--- src/rtl/core_boot_ctrl_if.sv ---
// Instruction loader stream: the loader drives words with valid, the
// boot controller answers with ready.
interface core_boot_ctrl_if #(
    parameter int DATA_W = 32
);
    // A word transfers on a rising clock edge where LOAD_VALID and LOAD_READY are both high;
    // LOAD_DATA must be stable whenever LOAD_VALID is high, and LOAD_READY never depends on LOAD_VALID.
    logic [DATA_W-1:0] LOAD_DATA;
    logic              LOAD_VALID;
    logic              LOAD_READY;

    modport master (output LOAD_DATA, output LOAD_VALID, input LOAD_READY);
    modport slave  (input LOAD_DATA, input LOAD_VALID, output LOAD_READY);
endinterface

--- src/rtl/core_boot_ctrl.sv ---
// Boot/run sequencer: loads instruction memory from a word stream while the
// core is held in reset, then releases the core and counts its run cycles.
module core_boot_ctrl #(
    parameter int ADDR_W = 10,
    parameter int DATA_W = 32
) (
    input  logic              CLK,
    input  logic              RESET_N,
    input  logic              START_LOAD,
    input  logic              START_RUN,
    input  logic              HALT_REQ,
    input  logic [ADDR_W:0]   LOAD_LEN,
    core_boot_ctrl_if.slave   ld,
    output logic              IMEM_WE,
    output logic [ADDR_W-1:0] IMEM_WADDR,
    output logic [DATA_W-1:0] IMEM_WDATA,
    output logic              CORE_RESET_N,
    output logic              BUSY,
    output logic              RUNNING,
    output logic [31:0]       CYCLE_COUNT,
    output logic              ERR,
    output logic [1:0]        STATE_DBG
);

    typedef enum logic [1:0] {
        S_IDLE    = 2'd0,
        S_LOAD    = 2'd1,
        S_RELEASE = 2'd2,
        S_RUN     = 2'd3
    } state_t;

    localparam logic [ADDR_W:0] ONE     = (ADDR_W + 1)'(1);
    localparam logic [ADDR_W:0] MAX_LEN = {1'b1, {ADDR_W{1'b0}}};

    state_t              state_q, state_d;
    logic [ADDR_W:0]     len_q, len_d;
    logic [ADDR_W:0]     cnt_q, cnt_d;
    logic                we_q, we_d;
    logic [ADDR_W-1:0]   waddr_q, waddr_d;
    logic [DATA_W-1:0]   wdata_q, wdata_d;
    logic                core_rst_n_q, core_rst_n_d;
    logic                busy_q, busy_d;
    logic                running_q, running_d;
    logic [31:0]         cyc_q, cyc_d;
    logic                err_q, err_d;
    logic                hs;
    logic                len_ok;

    always_ff @(posedge CLK or negedge RESET_N) begin
        if (!RESET_N) begin
            state_q      <= S_IDLE;
            len_q        <= '0;
            cnt_q        <= '0;
            we_q         <= 1'b0;
            waddr_q      <= '0;
            wdata_q      <= '0;
            core_rst_n_q <= 1'b0;
            busy_q       <= 1'b0;
            running_q    <= 1'b0;
            cyc_q        <= '0;
            err_q        <= 1'b0;
        end else begin
            state_q      <= state_d;
            len_q        <= len_d;
            cnt_q        <= cnt_d;
            we_q         <= we_d;
            waddr_q      <= waddr_d;
            wdata_q      <= wdata_d;
            core_rst_n_q <= core_rst_n_d;
            busy_q       <= busy_d;
            running_q    <= running_d;
            cyc_q        <= cyc_d;
            err_q        <= err_d;
        end
    end

    always_comb begin
        state_d = state_q;
        len_d   = len_q;
        cnt_d   = cnt_q;
        we_d    = 1'b0;
        waddr_d = waddr_q;
        wdata_d = wdata_q;
        cyc_d   = cyc_q;
        err_d   = err_q;
        hs      = ld.LOAD_VALID && (state_q == S_LOAD);
        len_ok  = (LOAD_LEN != '0) && (LOAD_LEN <= MAX_LEN);

        // A word accepted this cycle is always written, even when a halt aborts the load.
        if (hs) begin
            we_d    = 1'b1;
            waddr_d = cnt_q[ADDR_W-1:0];
            wdata_d = ld.LOAD_DATA;
            cnt_d   = cnt_q + ONE;
        end

        case (state_q)
            S_IDLE: begin
                if (START_LOAD) begin
                    if (len_ok) begin
                        len_d   = LOAD_LEN;
                        cnt_d   = '0;
                        cyc_d   = '0;
                        err_d   = 1'b0;
                        state_d = S_LOAD;
                    end else begin
                        err_d = 1'b1;
                    end
                end else if (START_RUN) begin
                    cyc_d   = '0;
                    state_d = S_RELEASE;
                end
            end
            S_LOAD: begin
                if (HALT_REQ)                          state_d = S_IDLE;
                else if (hs && (cnt_q == len_q - ONE)) state_d = S_RELEASE;
            end
            S_RELEASE: begin
                state_d = HALT_REQ ? S_IDLE : S_RUN;
            end
            S_RUN: begin
                if (HALT_REQ)            state_d = S_IDLE;
                else if (cyc_q != '1)    cyc_d = cyc_q + 32'd1;
            end
            default: state_d = S_IDLE;
        endcase

        // Status flags are registered from the next state so they line up with state_q.
        busy_d       = (state_d == S_LOAD);
        core_rst_n_d = (state_d == S_RUN);
        running_d    = (state_d == S_RUN);
    end

    assign ld.LOAD_READY = (state_q == S_LOAD);
    assign IMEM_WE       = we_q;
    assign IMEM_WADDR    = waddr_q;
    assign IMEM_WDATA    = wdata_q;
    assign CORE_RESET_N  = core_rst_n_q;
    assign BUSY          = busy_q;
    assign RUNNING       = running_q;
    assign CYCLE_COUNT   = cyc_q;
    assign ERR           = err_q;
    assign STATE_DBG     = state_q;

endmodule
--- src/flat_wrapper.sv ---
// flat-port wrapper written by rule: the top's interface ports become plain ports
module core_boot_ctrl_flat 
#(
    parameter int ADDR_W = 10,
    parameter int DATA_W = 32
)
  (CLK, RESET_N, START_LOAD, START_RUN, HALT_REQ, LOAD_LEN, IMEM_WE, IMEM_WADDR, IMEM_WDATA, CORE_RESET_N, BUSY, RUNNING, CYCLE_COUNT, ERR, STATE_DBG, ld_LOAD_DATA, ld_LOAD_VALID, ld_LOAD_READY);
  core_boot_ctrl_if #(.DATA_W(DATA_W)) ld_i ();
  input  logic CLK;
  input  logic RESET_N;
  input  logic START_LOAD;
  input  logic START_RUN;
  input  logic HALT_REQ;
  input  logic [ADDR_W:0] LOAD_LEN;
  output logic IMEM_WE;
  output logic [ADDR_W-1:0] IMEM_WADDR;
  output logic [DATA_W-1:0] IMEM_WDATA;
  output logic CORE_RESET_N;
  output logic BUSY;
  output logic RUNNING;
  output logic [31:0] CYCLE_COUNT;
  output logic ERR;
  output logic [1:0] STATE_DBG;
  input wire logic [$bits(ld_i.LOAD_DATA)-1:0] ld_LOAD_DATA;
  input wire logic [$bits(ld_i.LOAD_VALID)-1:0] ld_LOAD_VALID;
  output wire logic [$bits(ld_i.LOAD_READY)-1:0] ld_LOAD_READY;
  assign ld_i.LOAD_DATA = ld_LOAD_DATA;
  assign ld_i.LOAD_VALID = ld_LOAD_VALID;
  assign ld_LOAD_READY = ld_i.LOAD_READY;
  core_boot_ctrl #(.ADDR_W(ADDR_W), .DATA_W(DATA_W)) u_core (.CLK(CLK), .RESET_N(RESET_N), .START_LOAD(START_LOAD), .START_RUN(START_RUN), .HALT_REQ(HALT_REQ), .LOAD_LEN(LOAD_LEN), .ld(ld_i), .IMEM_WE(IMEM_WE), .IMEM_WADDR(IMEM_WADDR), .IMEM_WDATA(IMEM_WDATA), .CORE_RESET_N(CORE_RESET_N), .BUSY(BUSY), .RUNNING(RUNNING), .CYCLE_COUNT(CYCLE_COUNT), .ERR(ERR), .STATE_DBG(STATE_DBG));
endmodule
--- config.mk ---
export PLATFORM = ihp-sg13g2
export DESIGN_NAME = core_boot_ctrl_flat
export DESIGN_NICKNAME = d
export VERILOG_FILES = /design/src/rtl/core_boot_ctrl_if.sv /design/src/rtl/core_boot_ctrl.sv /design/src/flat_wrapper.sv
export SDC_FILE = /design/constraint.sdc
export NUM_CORES = 1
export LEC_CHECK = 0
export BUFFER_PORTS_ARGS = -buffer_cell sg13g2_buf_4
export CAP_MARGIN = 20
export CORE_MARGIN = 20
export CORE_UTILIZATION = 40
export CTS_BUF_LIST = sg13g2_buf_8
export DETAILED_ROUTE_END_ITERATION = 8
export MAX_ROUTING_LAYER = Metal4
export PLACE_DENSITY = 0.63
export SYNTH_ARGS = -nofsm -noshare
export SYNTH_HDL_FRONTEND = slang
export SYNTH_SLANG_ARGS = --single-unit
export TNS_END_PERCENT = 50
--- constraint.sdc ---
create_clock -name CLK -period 2.2 [get_ports CLK]
set_input_delay 0.44 -clock CLK [delete_from_list [all_inputs] [get_ports CLK]]
set_output_delay 0.44 -clock CLK [all_outputs]
set_load 0.05 [all_outputs]
==> flow_metrics.tcl, run 1 <==
set metrics [dict create \
    status "finished with violations" \
    violations "fanout limit" \
    pwr-share-clk_pct 16.4 \
    dr.first_iter.drc_count 150 \
    yosysWarningCount 1 \
    drv_slew 0 \
    rows 39 \
    cts_root_buffer "buf_8" \
    grt_overflow 0 \
    min-delay-path-class "reg2reg" \
    grt_util_metal4_pct 0 \
    fin_setup_tns_ps 0 \
    pwr-share-comb_pct 29.6 \
    path_class "reg2reg" \
    routabilityCongestion 0.688 \
    drive_gt1_share_pct 24.4 \
    start_util_pct 41.2 \
    vias 3979 \
    leakagePower_uw 0.755 \
    dp_hpwl_mm 15.0 \
    postCtsSetupBuffers 0 \
    layout.nets 689 \
    metal2_usage_pct 16.8 \
    n_antenna_cell 0 \
    routed_wl_mm 18.9 \
    finalCritPeriodShare_pct 77.4 \
    netSwitchingPower_uw 1800 \
    die_w_um 191 \
    grt_pass1_wl_mm 29.4 \
    slowest_delay_ps 260 \
    viasPerCell 6.14 \
    die_h_um 191 \
    p_per_area_nw_per_um2 553 \
    cap_violations 0 \
    pin_count 131 \
    track_usage_pct 9.78 \
    cp_cell_sequence "and4_1 -> nand4_1 -> buf_1 -> nor4_2 -> and3_1 -> mux2_1 -> o21ai_1" \
    cts-htree-levels 4 \
    syn-instance-count 477 \
    intPower_uw 4530 \
    clk_path_buf_depth 2 \
    crit_arrival_ps 1800 \
    syn-num-nets 526 \
    netlist_area_sq_um 9160 \
    fmax_mhz 587 \
    grt_max_degree 17 \
    grt_pass1_vias 4310 \
    crit_required_ps 2300 \
    worst-path-buf-inv 1 \
    post-route-min-period_ps 1700 \
    cts-resized-gates 0 \
    final_common_cell "buf_4" \
    cp_max_fo 7 \
    ys_ff_latch 102 \
    drcViolationCount 0 \
    metal3_usage_pct 11.9 \
    grt-busiest-layer "Metal2" \
    io_buffer_count 130 \
    tightest_slew_ps 382 \
    antenna_found_initial 0 \
    timing.slew.headroom_pct 84.8 \
    coreArea_sq_um 22200 \
    clock_latency_ps 230 \
    cts_sinks 102 \
    tritoncts "built" \
    antenna_left 0 \
    grt_setup_unrepaired "no" \
    cp-end-kind "flop" \
    cp_top_family "simple AND/OR/NAND/NOR gates" \
    dieArea_sq_um 36600 \
    clock_skew_ps 3.15 \
    cts_buffers 17 \
    critPathLaunchType "flop" \
    ir_worst_vdd_mv 11.1 \
    power_uw 6330 \
    fanout_violations 1 \
    p_sw_share_pct 28.4 \
    cts_hold_buf 0 \
    synth-seq-area-share_pct 54.5 \
    final_cell_mix "130 x buf_4, 102 x dfrbpq_1, 55 x mux2_1" \
    setup_viol 0 \
    syn_avg_cell_area_sq_um 19.2 \
    wire_per_inst_um 29.2 \
    synth_cell_type_count 35 \
    clk_pin_slew_ps 40 \
    area_growth_pct 25.0 \
    n_tap_cell 0 \
    hold_viol 0 \
    drtPass1Iterations 4 \
    p_seq_share_pct 54.0 \
    slowest_stage "dfrbpq_1" \
]
-- flip-flops by register name (all words and copies together), names as in the netlist --
register	count
u_core.cnt_q	11
u_core.IMEM_WDATA	32
u_core.IMEM_WADDR	10
u_core.STATE_DBG	2
u_core.CORE_RESET_N	1
u_core.len_q	11
u_core.CYCLE_COUNT	32
u_core.BUSY	1
u_core.IMEM_WE	1
u_core.ERR	1
-- logic make-up (layout without fill, tap and decap cells) --
kind of cell | after synthesis | in the layout | synth area share, %
and+or+nand+nor | 154 | 154 | 16.3
DFF | 102 | 102 | 54.5
AOI/OAI and AO/OA | 81 | 81 | 8.90
buffers and inverters | 65 | 236 | 6.18
muxes | 55 | 55 | 10.9
xor gates and xnor gates | 20 | 20 | 3.17
-- per-stage QoR --
step | worst slack, ps | hold WS (ps) | instance area, sq um | std cells | utilization (%)
floorplan | 511 | 307 | 9160 | 477 | -
global placement | 295 | 281 | 11000 | 621 | 49.5
detailed placement | 273 | 282 | 11000 | 621 | 49.5
CTS | 483 | 292 | 11500 | 648 | 51.6
global route | 362 | 309 | 11500 | 648 | 51.6
finish | 497 | 292 | 11500 | 648 | 51.6
-- power groups by stage --
stage                     registers (uW)  logic, uW  clock network (uW)
after floorplan                     4010        580                   0
after global placement              3430       1870                   0
after detailed placement            3450       1880                   0
after CTS                           3420       1890                1070
after global routing                3470       1980                1140
final                               3420       1870                1040
-- worst reg2reg max path, stage by stage (launching register included) --
cell and delay, ps:
dfrbpq_1 260, and4_1 240, nand4_1 250, buf_1 160
nor4_2 230, and3_1 200, mux2_1 160, o21ai_1 80
-- synth_stat cells --
| library cell | n | area share [%] |
|---|---|---|
| xnor2_1 | 11 | 1.7 |
| a22oi_1 | 21 | 2.5 |
| a21oi_2 | 4 | 0.63 |
| mux2_1 | 55 | 11 |
| a21oi_1 | 20 | 2.0 |
| nand2_1 | 25 | 2.0 |
| and2_1 | 5 | 0.50 |
| buf_1 | 17 | 1.3 |
| dfrbpq_1 | 102 | 55 |
| nor3_2 | 1 | 0.18 |
| nand4_1 | 16 | 1.9 |
| nor3_1 | 6 | 0.59 |
| and3_1 | 4 | 0.55 |
| nand2_2 | 1 | 0.12 |
| nor4_2 | 3 | 0.71 |
| nand3b_1 | 8 | 1.1 |
| and4_1 | 4 | 0.63 |
| xor2_1 | 9 | 1.4 |
| buf_2 | 4 | 0.40 |
| a221oi_1 | 1 | 0.16 |
| nor2_1 | 32 | 2.5 |
| inv_1 | 33 | 2.0 |
| nand2b_1 | 7 | 0.69 |
| buf_4 | 6 | 0.95 |
| nor2b_1 | 5 | 0.50 |
| or3_1 | 5 | 0.69 |
| nand3_1 | 17 | 1.7 |
| or4_1 | 6 | 0.95 |
| nor4_1 | 5 | 0.59 |
| o21ai_1 | 31 | 3.1 |
| buf_16 | 1 | 0.50 |
| buf_8 | 4 | 1.0 |
| a21o_2 | 1 | 0.16 |
| a21o_1 | 3 | 0.42 |
| or2_1 | 4 | 0.40 |
-- path summary, 6_finish.rpt --
| path | cells after the start | start | endpoint | slack (ps) |
|---|---|---|---|---|
| setup / recovery | 7 | u_core.CYCLE_COUNT[1]$_DFFE_PN0P_ | u_core.CYCLE_COUNT[30]$_DFFE_PN0P_ | 500 |
| hold / removal | 2 | u_core.ERR$_DFFE_PN0P_ | u_core.ERR$_DFFE_PN0P_ | 290 |
| setup reg to reg | 7 | u_core.CYCLE_COUNT[1]$_DFFE_PN0P_ | u_core.CYCLE_COUNT[30]$_DFFE_PN0P_ | 500 |
| hold reg to reg | 2 | u_core.ERR$_DFFE_PN0P_ | u_core.ERR$_DFFE_PN0P_ | 290 |
| max in group asynchronous | 3 | RESET_N | u_core.IMEM_WDATA[16]$_DFFE_PN0P_ | 1230 |
| min in group asynchronous | 1 | RESET_N | u_core.len_q[9]$_DFFE_PN0P_ | 450 |
-- layer usage --
layer   up-vias  routed length, um
Metal4        0                191
Metal3       46               9100
Metal1     2094                  -
Metal2     1839               9650
Metal5        -                  0
-- final cells by class --
type                            count  area (sq um)
Multi-Input combinational cell    310          3600
Inverter                           33           180
Sequential cell                   102          5000
Timing Repair Buffer              176          2220
Clock inverter                     10          54.4
Clock buffer                       17           401
Fill cell                        1220         10800
(Power assumes the default switching activity.)
==> run 2: changes to the inputs <==
- clock period: 2.2 -> 1.7 ns (I/O delays scaled with it)
==> run 2 against run 1 <==
The run still ends with fanout limit unresolved. Count of clock-buffer cells in the layout unchanged. Largest cell class unchanged. Setup slack got worse by 350 ps. Fmax rose by 9.6%. Critical path type unchanged. Core utilization rose by 0.60 points.
==> flow_metrics.tcl, run 2 (synthesis results as in run 1) <==
set metrics [dict create \
    p_per_area_nw_per_um2 706 \
    cts_hold_buf 0 \
    topRoutingLayerUsed "Metal4" \
    cp-end-kind "flop" \
    grt_overflow 0 \
    min-delay-path-class "in2reg" \
    clock_skew_ps 4.66 \
    drcViolationCount 0 \
    cp_cell_sequence "nand3_1 -> or4_1 -> nor3_2 -> a21o_2 -> buf_1 -> a22oi_1 -> o21ai_1" \
    cts-htree-levels 4 \
    drv_slew 0 \
    grt_max_degree 17 \
    track_usage_pct 9.77 \
    cp_max_fo 8 \
    violations "fanout limit" \
    start_util_pct 41.2 \
    slowest_delay_ps 270 \
    grt_pass1_wl_mm 29.2 \
    fin_util_pct 52.2 \
    rrSetupSlack_ps 150 \
    fmax_mhz 644 \
    ir_worst_vdd_mv 6.82 \
    die_h_um 191 \
    crit_arrival_ps 1660 \
    critPathLaunchType "flop" \
    pin_count 131 \
    final_common_cell "buf_4" \
    antenna_found_initial 0 \
    cts_sinks 102 \
    timing.slew.headroom_pct 86.7 \
    cts_root_buffer "buf_8" \
    r2r-end "u_core.CYCLE_COUNT[23]$_DFFE_PN0P_" \
    dp_hpwl_mm 15.0 \
    grt_setup_unrepaired "no" \
    io_buffer_count 130 \
    vias 4068 \
    metal3RoutedLength_mm 9.02 \
    routabilityCongestion 0.692 \
    antenna_left 0 \
    drive_gt1_share_pct 24.8 \
    grt_pass1_vias 4358 \
    cap_violations 0 \
    die_w_um 191 \
    holdPathStages 2 \
    fanout_violations 1 \
    tightest_slew_ps 334 \
    viasPerCell 6.13 \
    coreArea_sq_um 22200 \
    min_from "HALT_REQ" \
    status "finished with violations" \
    setup_viol 0 \
    n_antenna_cell 0 \
    finalCritPeriodShare_pct 91.3 \
    path_class "reg2reg" \
    leakagePower_uw 0.745 \
    area_growth_pct 26.5 \
    dr.first_iter.drc_count 177 \
    drtPass1Iterations 6 \
    hold_end "u_core.CORE_RESET_N$_DFF_PN0_" \
    reg2reg_depth 7 \
    clk_path_buf_depth 2 \
    metal4_length_um 303 \
    clk_pin_slew_ps 30 \
    clock_latency_ps 230 \
    layout.nets 705 \
    fin_setup_tns_ps 0 \
    post-route-min-period_ps 1550 \
    r2r-start "u_core.CYCLE_COUNT[12]$_DFFE_PN0P_" \
    n_tap_cell 0 \
    slowest_stage "or4_1" \
    tritoncts "built" \
    dieArea_sq_um 36600 \
    rows 39 \
    wire_per_inst_um 28.4 \
    final_cell_mix "131 x buf_4, 102 x dfrbpq_1, 55 x mux2_1" \
    metal2_length_mm 9.50 \
    cts_buffers 17 \
    hold_viol 0 \
    routed_wl_mm 18.8 \
    crit_required_ps 1810 \
]
## run 2: cell count changes in the layout (fill, tap and decap cells not counted)
cell and delta:
buf_1 +9, buf_2 +6, buf_4 +1
## run 2: how the worst max path moves through the flow
stage / start / end / slack [ps] / cells past startpoint
after floorplan: u_core.CYCLE_COUNT[0]$_DFFE_PN0P_ / u_core.CYCLE_COUNT[26]$_DFFE_PN0P_ / 10 / 11
after global placement: LOAD_LEN[8] / u_core.CYCLE_COUNT[13]$_DFFE_PN0P_ / 90 / 8
after detailed placement: LOAD_LEN[8] / u_core.cnt_q[3]$_DFF_PN0_ / 70 / 8
after CTS: u_core.CYCLE_COUNT[2]$_DFFE_PN0P_ / u_core.CYCLE_COUNT[19]$_DFFE_PN0P_ / 80 / 7
after global routing: u_core.CYCLE_COUNT[12]$_DFFE_PN0P_ / u_core.CYCLE_COUNT[25]$_DFFE_PN0P_ / 20 / 7
final: u_core.CYCLE_COUNT[12]$_DFFE_PN0P_ / u_core.CYCLE_COUNT[23]$_DFFE_PN0P_ / 150 / 7
## run 2: layout make-up
| cell class | count | area, sq um |
|---|---|---|
| Timing Repair Buffer | 192 | 2360 |
| Multi-Input combinational cell | 310 | 3600 |
| Clock buffer | 17 | 401 |
| Sequential cell | 102 | 5000 |
| Clock inverter | 10 | 54.4 |
| Inverter | 33 | 180 |
| Fill cell | 1235 | 10600 |
## run 2: per-layer routing
metal / global-route usage (%) / vias to the layer above
Metal1: - / 2120
Metal2: 17.0 / 1894
Metal3: 11.7 / 54
Metal4: 0 / 0
Metal5: - / -
## run 2: through the flow
step	std cells	power, uW	area, sq um	setup WS [ps]	hold slack (ps)
floorplan	477	5940	9160	10.8	307
global placement	636	6870	11100	87.2	282
detailed placement	636	6900	11100	65.4	278
CTS	663	8250	11600	80.8	248
global route	664	8500	11600	19.5	241
finish	664	8180	11600	147	263
## run 2: timing repair
action / 4_1_cts / 5_1_grt
endpoints found under the setup margin: 0 / 19
setup buffers: 0 / 1
hold endpoints to repair: 0 / 0
resized for setup: 0 / 0
## run 2: where the power goes
part	internal, uW	switching, uW	total, uW
logic	1020	1420	2440
registers	4110	296	4400
clock network	747	593	1340
total	5880	2300	8180
## run 2: critical path: cells and delay by family (launching register included)
family | cells | cell delay, ps
AOI/OAI and AO/OA | 3 | 410
DFF | 1 | 230
and+or+nand+nor | 3 | 610
buffers and inverters | 1 | 180
==> run 3: changes to the inputs <==
==> constraint.sdc (replaced) <==
create_clock -name CLK -period 1.7 [get_ports CLK]
set_input_delay 0.51 -clock CLK [delete_from_list [all_inputs] [get_ports CLK]]
set_output_delay 0.51 -clock CLK [all_outputs]
set_load 0.05 [all_outputs]
==> run 3 against run 2 <==
The flow still finishes with violations (fanout limit). Global-route usage hardly changed. Combinational power hardly changed. Count of clock-buffer cells in the layout stayed put. Total power is 0.21% higher. Via count is 0.29% higher. Fmax is 3.1% lower. Final area is 1.0% higher. Largest cell class unchanged.
==> flow_metrics.tcl, run 3 (synthesis results as in run 1) <==
set metrics [dict create \
    fill_cells 1228 \
    viasPerCell 6.04 \
    leakagePower_uw 0.740 \
    slowest_stage "and4_2" \
    grt_max_degree 17 \
    pin_count 131 \
    rows 39 \
    routed_wl_mm 19.0 \
    die_w_um 191 \
    drv_slew 0 \
    metal3RoutedLength_mm 9.16 \
    fin_area_sq_um 11700 \
    dp_hpwl_mm 15.4 \
    cap_violations 0 \
    drcViolationCount 0 \
    post-route-min-period_ps 1600 \
    cp_max_fo 8 \
    tightest_slew_ps 321 \
    antenna_left 0 \
    drtPass1Iterations 4 \
    cp_top_family "simple AND/OR/NAND/NOR gates" \
    io_buffer_count 130 \
    track_usage_pct 9.75 \
    coreArea_sq_um 22200 \
    hold_viol 0 \
    multi_input_area_sq_um 3610 \
    p_per_area_nw_per_um2 700 \
    cp_cell_sequence "and4_2 -> nand4_1 -> buf_1 -> nor3_2 -> a21o_2 -> buf_1 -> nand2_2 -> buf_4 -> o21ai_1" \
    topRoutingLayerUsed "Metal4" \
    routabilityCongestion 0.699 \
    dieArea_sq_um 36600 \
    critPathLaunchType "flop" \
    grt_pass1_vias 4407 \
    wire_per_inst_um 28.1 \
    final_common_cell "buf_4" \
    violations "fanout limit" \
    tritoncts "built" \
    crit_required_ps 1800 \
    start_util_pct 41.2 \
    grt_pass1_wl_mm 29.6 \
    worst-path-buf-inv 3 \
    cts-htree-levels 4 \
    cts_hold_buf 0 \
    cts_root_buffer "buf_8" \
    grt_overflow 0 \
    ir_worst_vdd_mv 6.32 \
    vias 4080 \
    cts_buffers 17 \
    die_h_um 191 \
    finalCritPeriodShare_pct 94.3 \
    setup_viol 0 \
    clk_path_buf_depth 2 \
    path_class "reg2reg" \
    cp_common_cell "buf_1" \
    crit_arrival_ps 1700 \
    fmax_mhz 624 \
    area_growth_pct 27.7 \
    regArea_sq_um 5000 \
    fin_setup_tns_ps 0 \
    min-delay-path-class "reg2reg" \
    antenna_found_initial 0 \
    metal2_length_mm 9.58 \
    fanout_violations 1 \
    metal4_length_um 230 \
    dpl_cell_area_sq_um 11200 \
    clock_latency_ps 230 \
    n_antenna_cell 0 \
    status "finished with violations" \
    cts_sinks 102 \
    clock_skew_ps 4.21 \
    dr.first_iter.drc_count 128 \
    clk_pin_slew_ps 30 \
    n_tap_cell 0 \
    slowest_delay_ps 260 \
    drive_gt1_share_pct 25.7 \
    layout.nets 717 \
    cp-end-kind "flop" \
    final_cell_mix "133 x buf_4, 102 x dfrbpq_1, 59 x buf_1" \
    timing.slew.headroom_pct 87.2 \
]
run 3: cell types whose count changed in the layout (fill, tap and decap cells not counted):
cell	before	now
buf_1	54	59
and4_2	0	1
nor2_1	32	31
buf_4	131	133
and4_1	4	3
buf_2	7	12
nor2_2	0	1
run 3: path summary, 6_finish.rpt:
check / startpoint / endpoint / slack (ps) / depth (start not counted)
hold reg to reg: u_core.IMEM_WADDR[5]$_DFFE_PN0P_ / u_core.IMEM_WADDR[5]$_DFFE_PN0P_ / 290 / 2
setup / recovery: u_core.CYCLE_COUNT[2]$_DFFE_PN0P_ / u_core.CYCLE_COUNT[12]$_DFFE_PN0P_ / 100 / 9
min in group asynchronous: RESET_N / u_core.CYCLE_COUNT[0]$_DFFE_PN0P_ / 600 / 2
setup reg to reg: u_core.CYCLE_COUNT[2]$_DFFE_PN0P_ / u_core.CYCLE_COUNT[12]$_DFFE_PN0P_ / 100 / 9
max in group asynchronous: RESET_N / u_core.IMEM_WDATA[2]$_DFFE_PN0P_ / 730 / 3
hold / removal: u_core.IMEM_WADDR[5]$_DFFE_PN0P_ / u_core.IMEM_WADDR[5]$_DFFE_PN0P_ / 290 / 2
run 3: per-stage QoR:
| step | setup WS (ps) | utilization [%] | cells | total power (uW) | hold slack, ps |
|---|---|---|---|---|---|
| floorplan | 5.67 | - | 477 | 5950 | 307 |
| global placement | -93.1 | 50.4 | 643 | 6890 | 279 |
| detailed placement | -145 | 50.4 | 643 | 6920 | 281 |
| CTS | 66.1 | 52.4 | 670 | 8280 | 290 |
| global route | -15.4 | 52.7 | 676 | 8520 | 308 |
| finish | 97.1 | 52.7 | 676 | 8200 | 289 |
run 3: layout make-up:
class	count	share of cell area, %
flip-flops and latches	102	42.7
inverters	33	1.53
multi-input cells	310	30.8
clock buffers	17	3.43
repair buffers	204	21.1
clock inverters	10	0.465
run 3: layer usage:
| metal | vias up | GRT usage (%) |
|---|---|---|
| Metal1 | 2154 | - |
| Metal5 | - | - |
| Metal3 | 40 | 11.9 |
| Metal4 | 0 | 0 |
| Metal2 | 1886 | 16.7 |
run 3: power by group:
group	total [uW]	switching, uW	internal [uW]
Combinational	2450	1420	1030
Sequential	4410	299	4110
Clock	1340	590	747
Total	8200	2310	5890
run 3: repair_timing:
item,4_1_cts,5_1_grt
setup buffers,0,6
endpoints found under the setup margin,0,18
gates resized for setup,0,5
run 3: worst reg2reg max path, stage by stage, from the launching register on:
cell and delay [ps]:
dfrbpq_1 230, and4_2 260, nand4_1 140, buf_1 140
nor3_2 160, a21o_2 190, buf_1 90, nand2_2 70
buf_4 110, o21ai_1 90
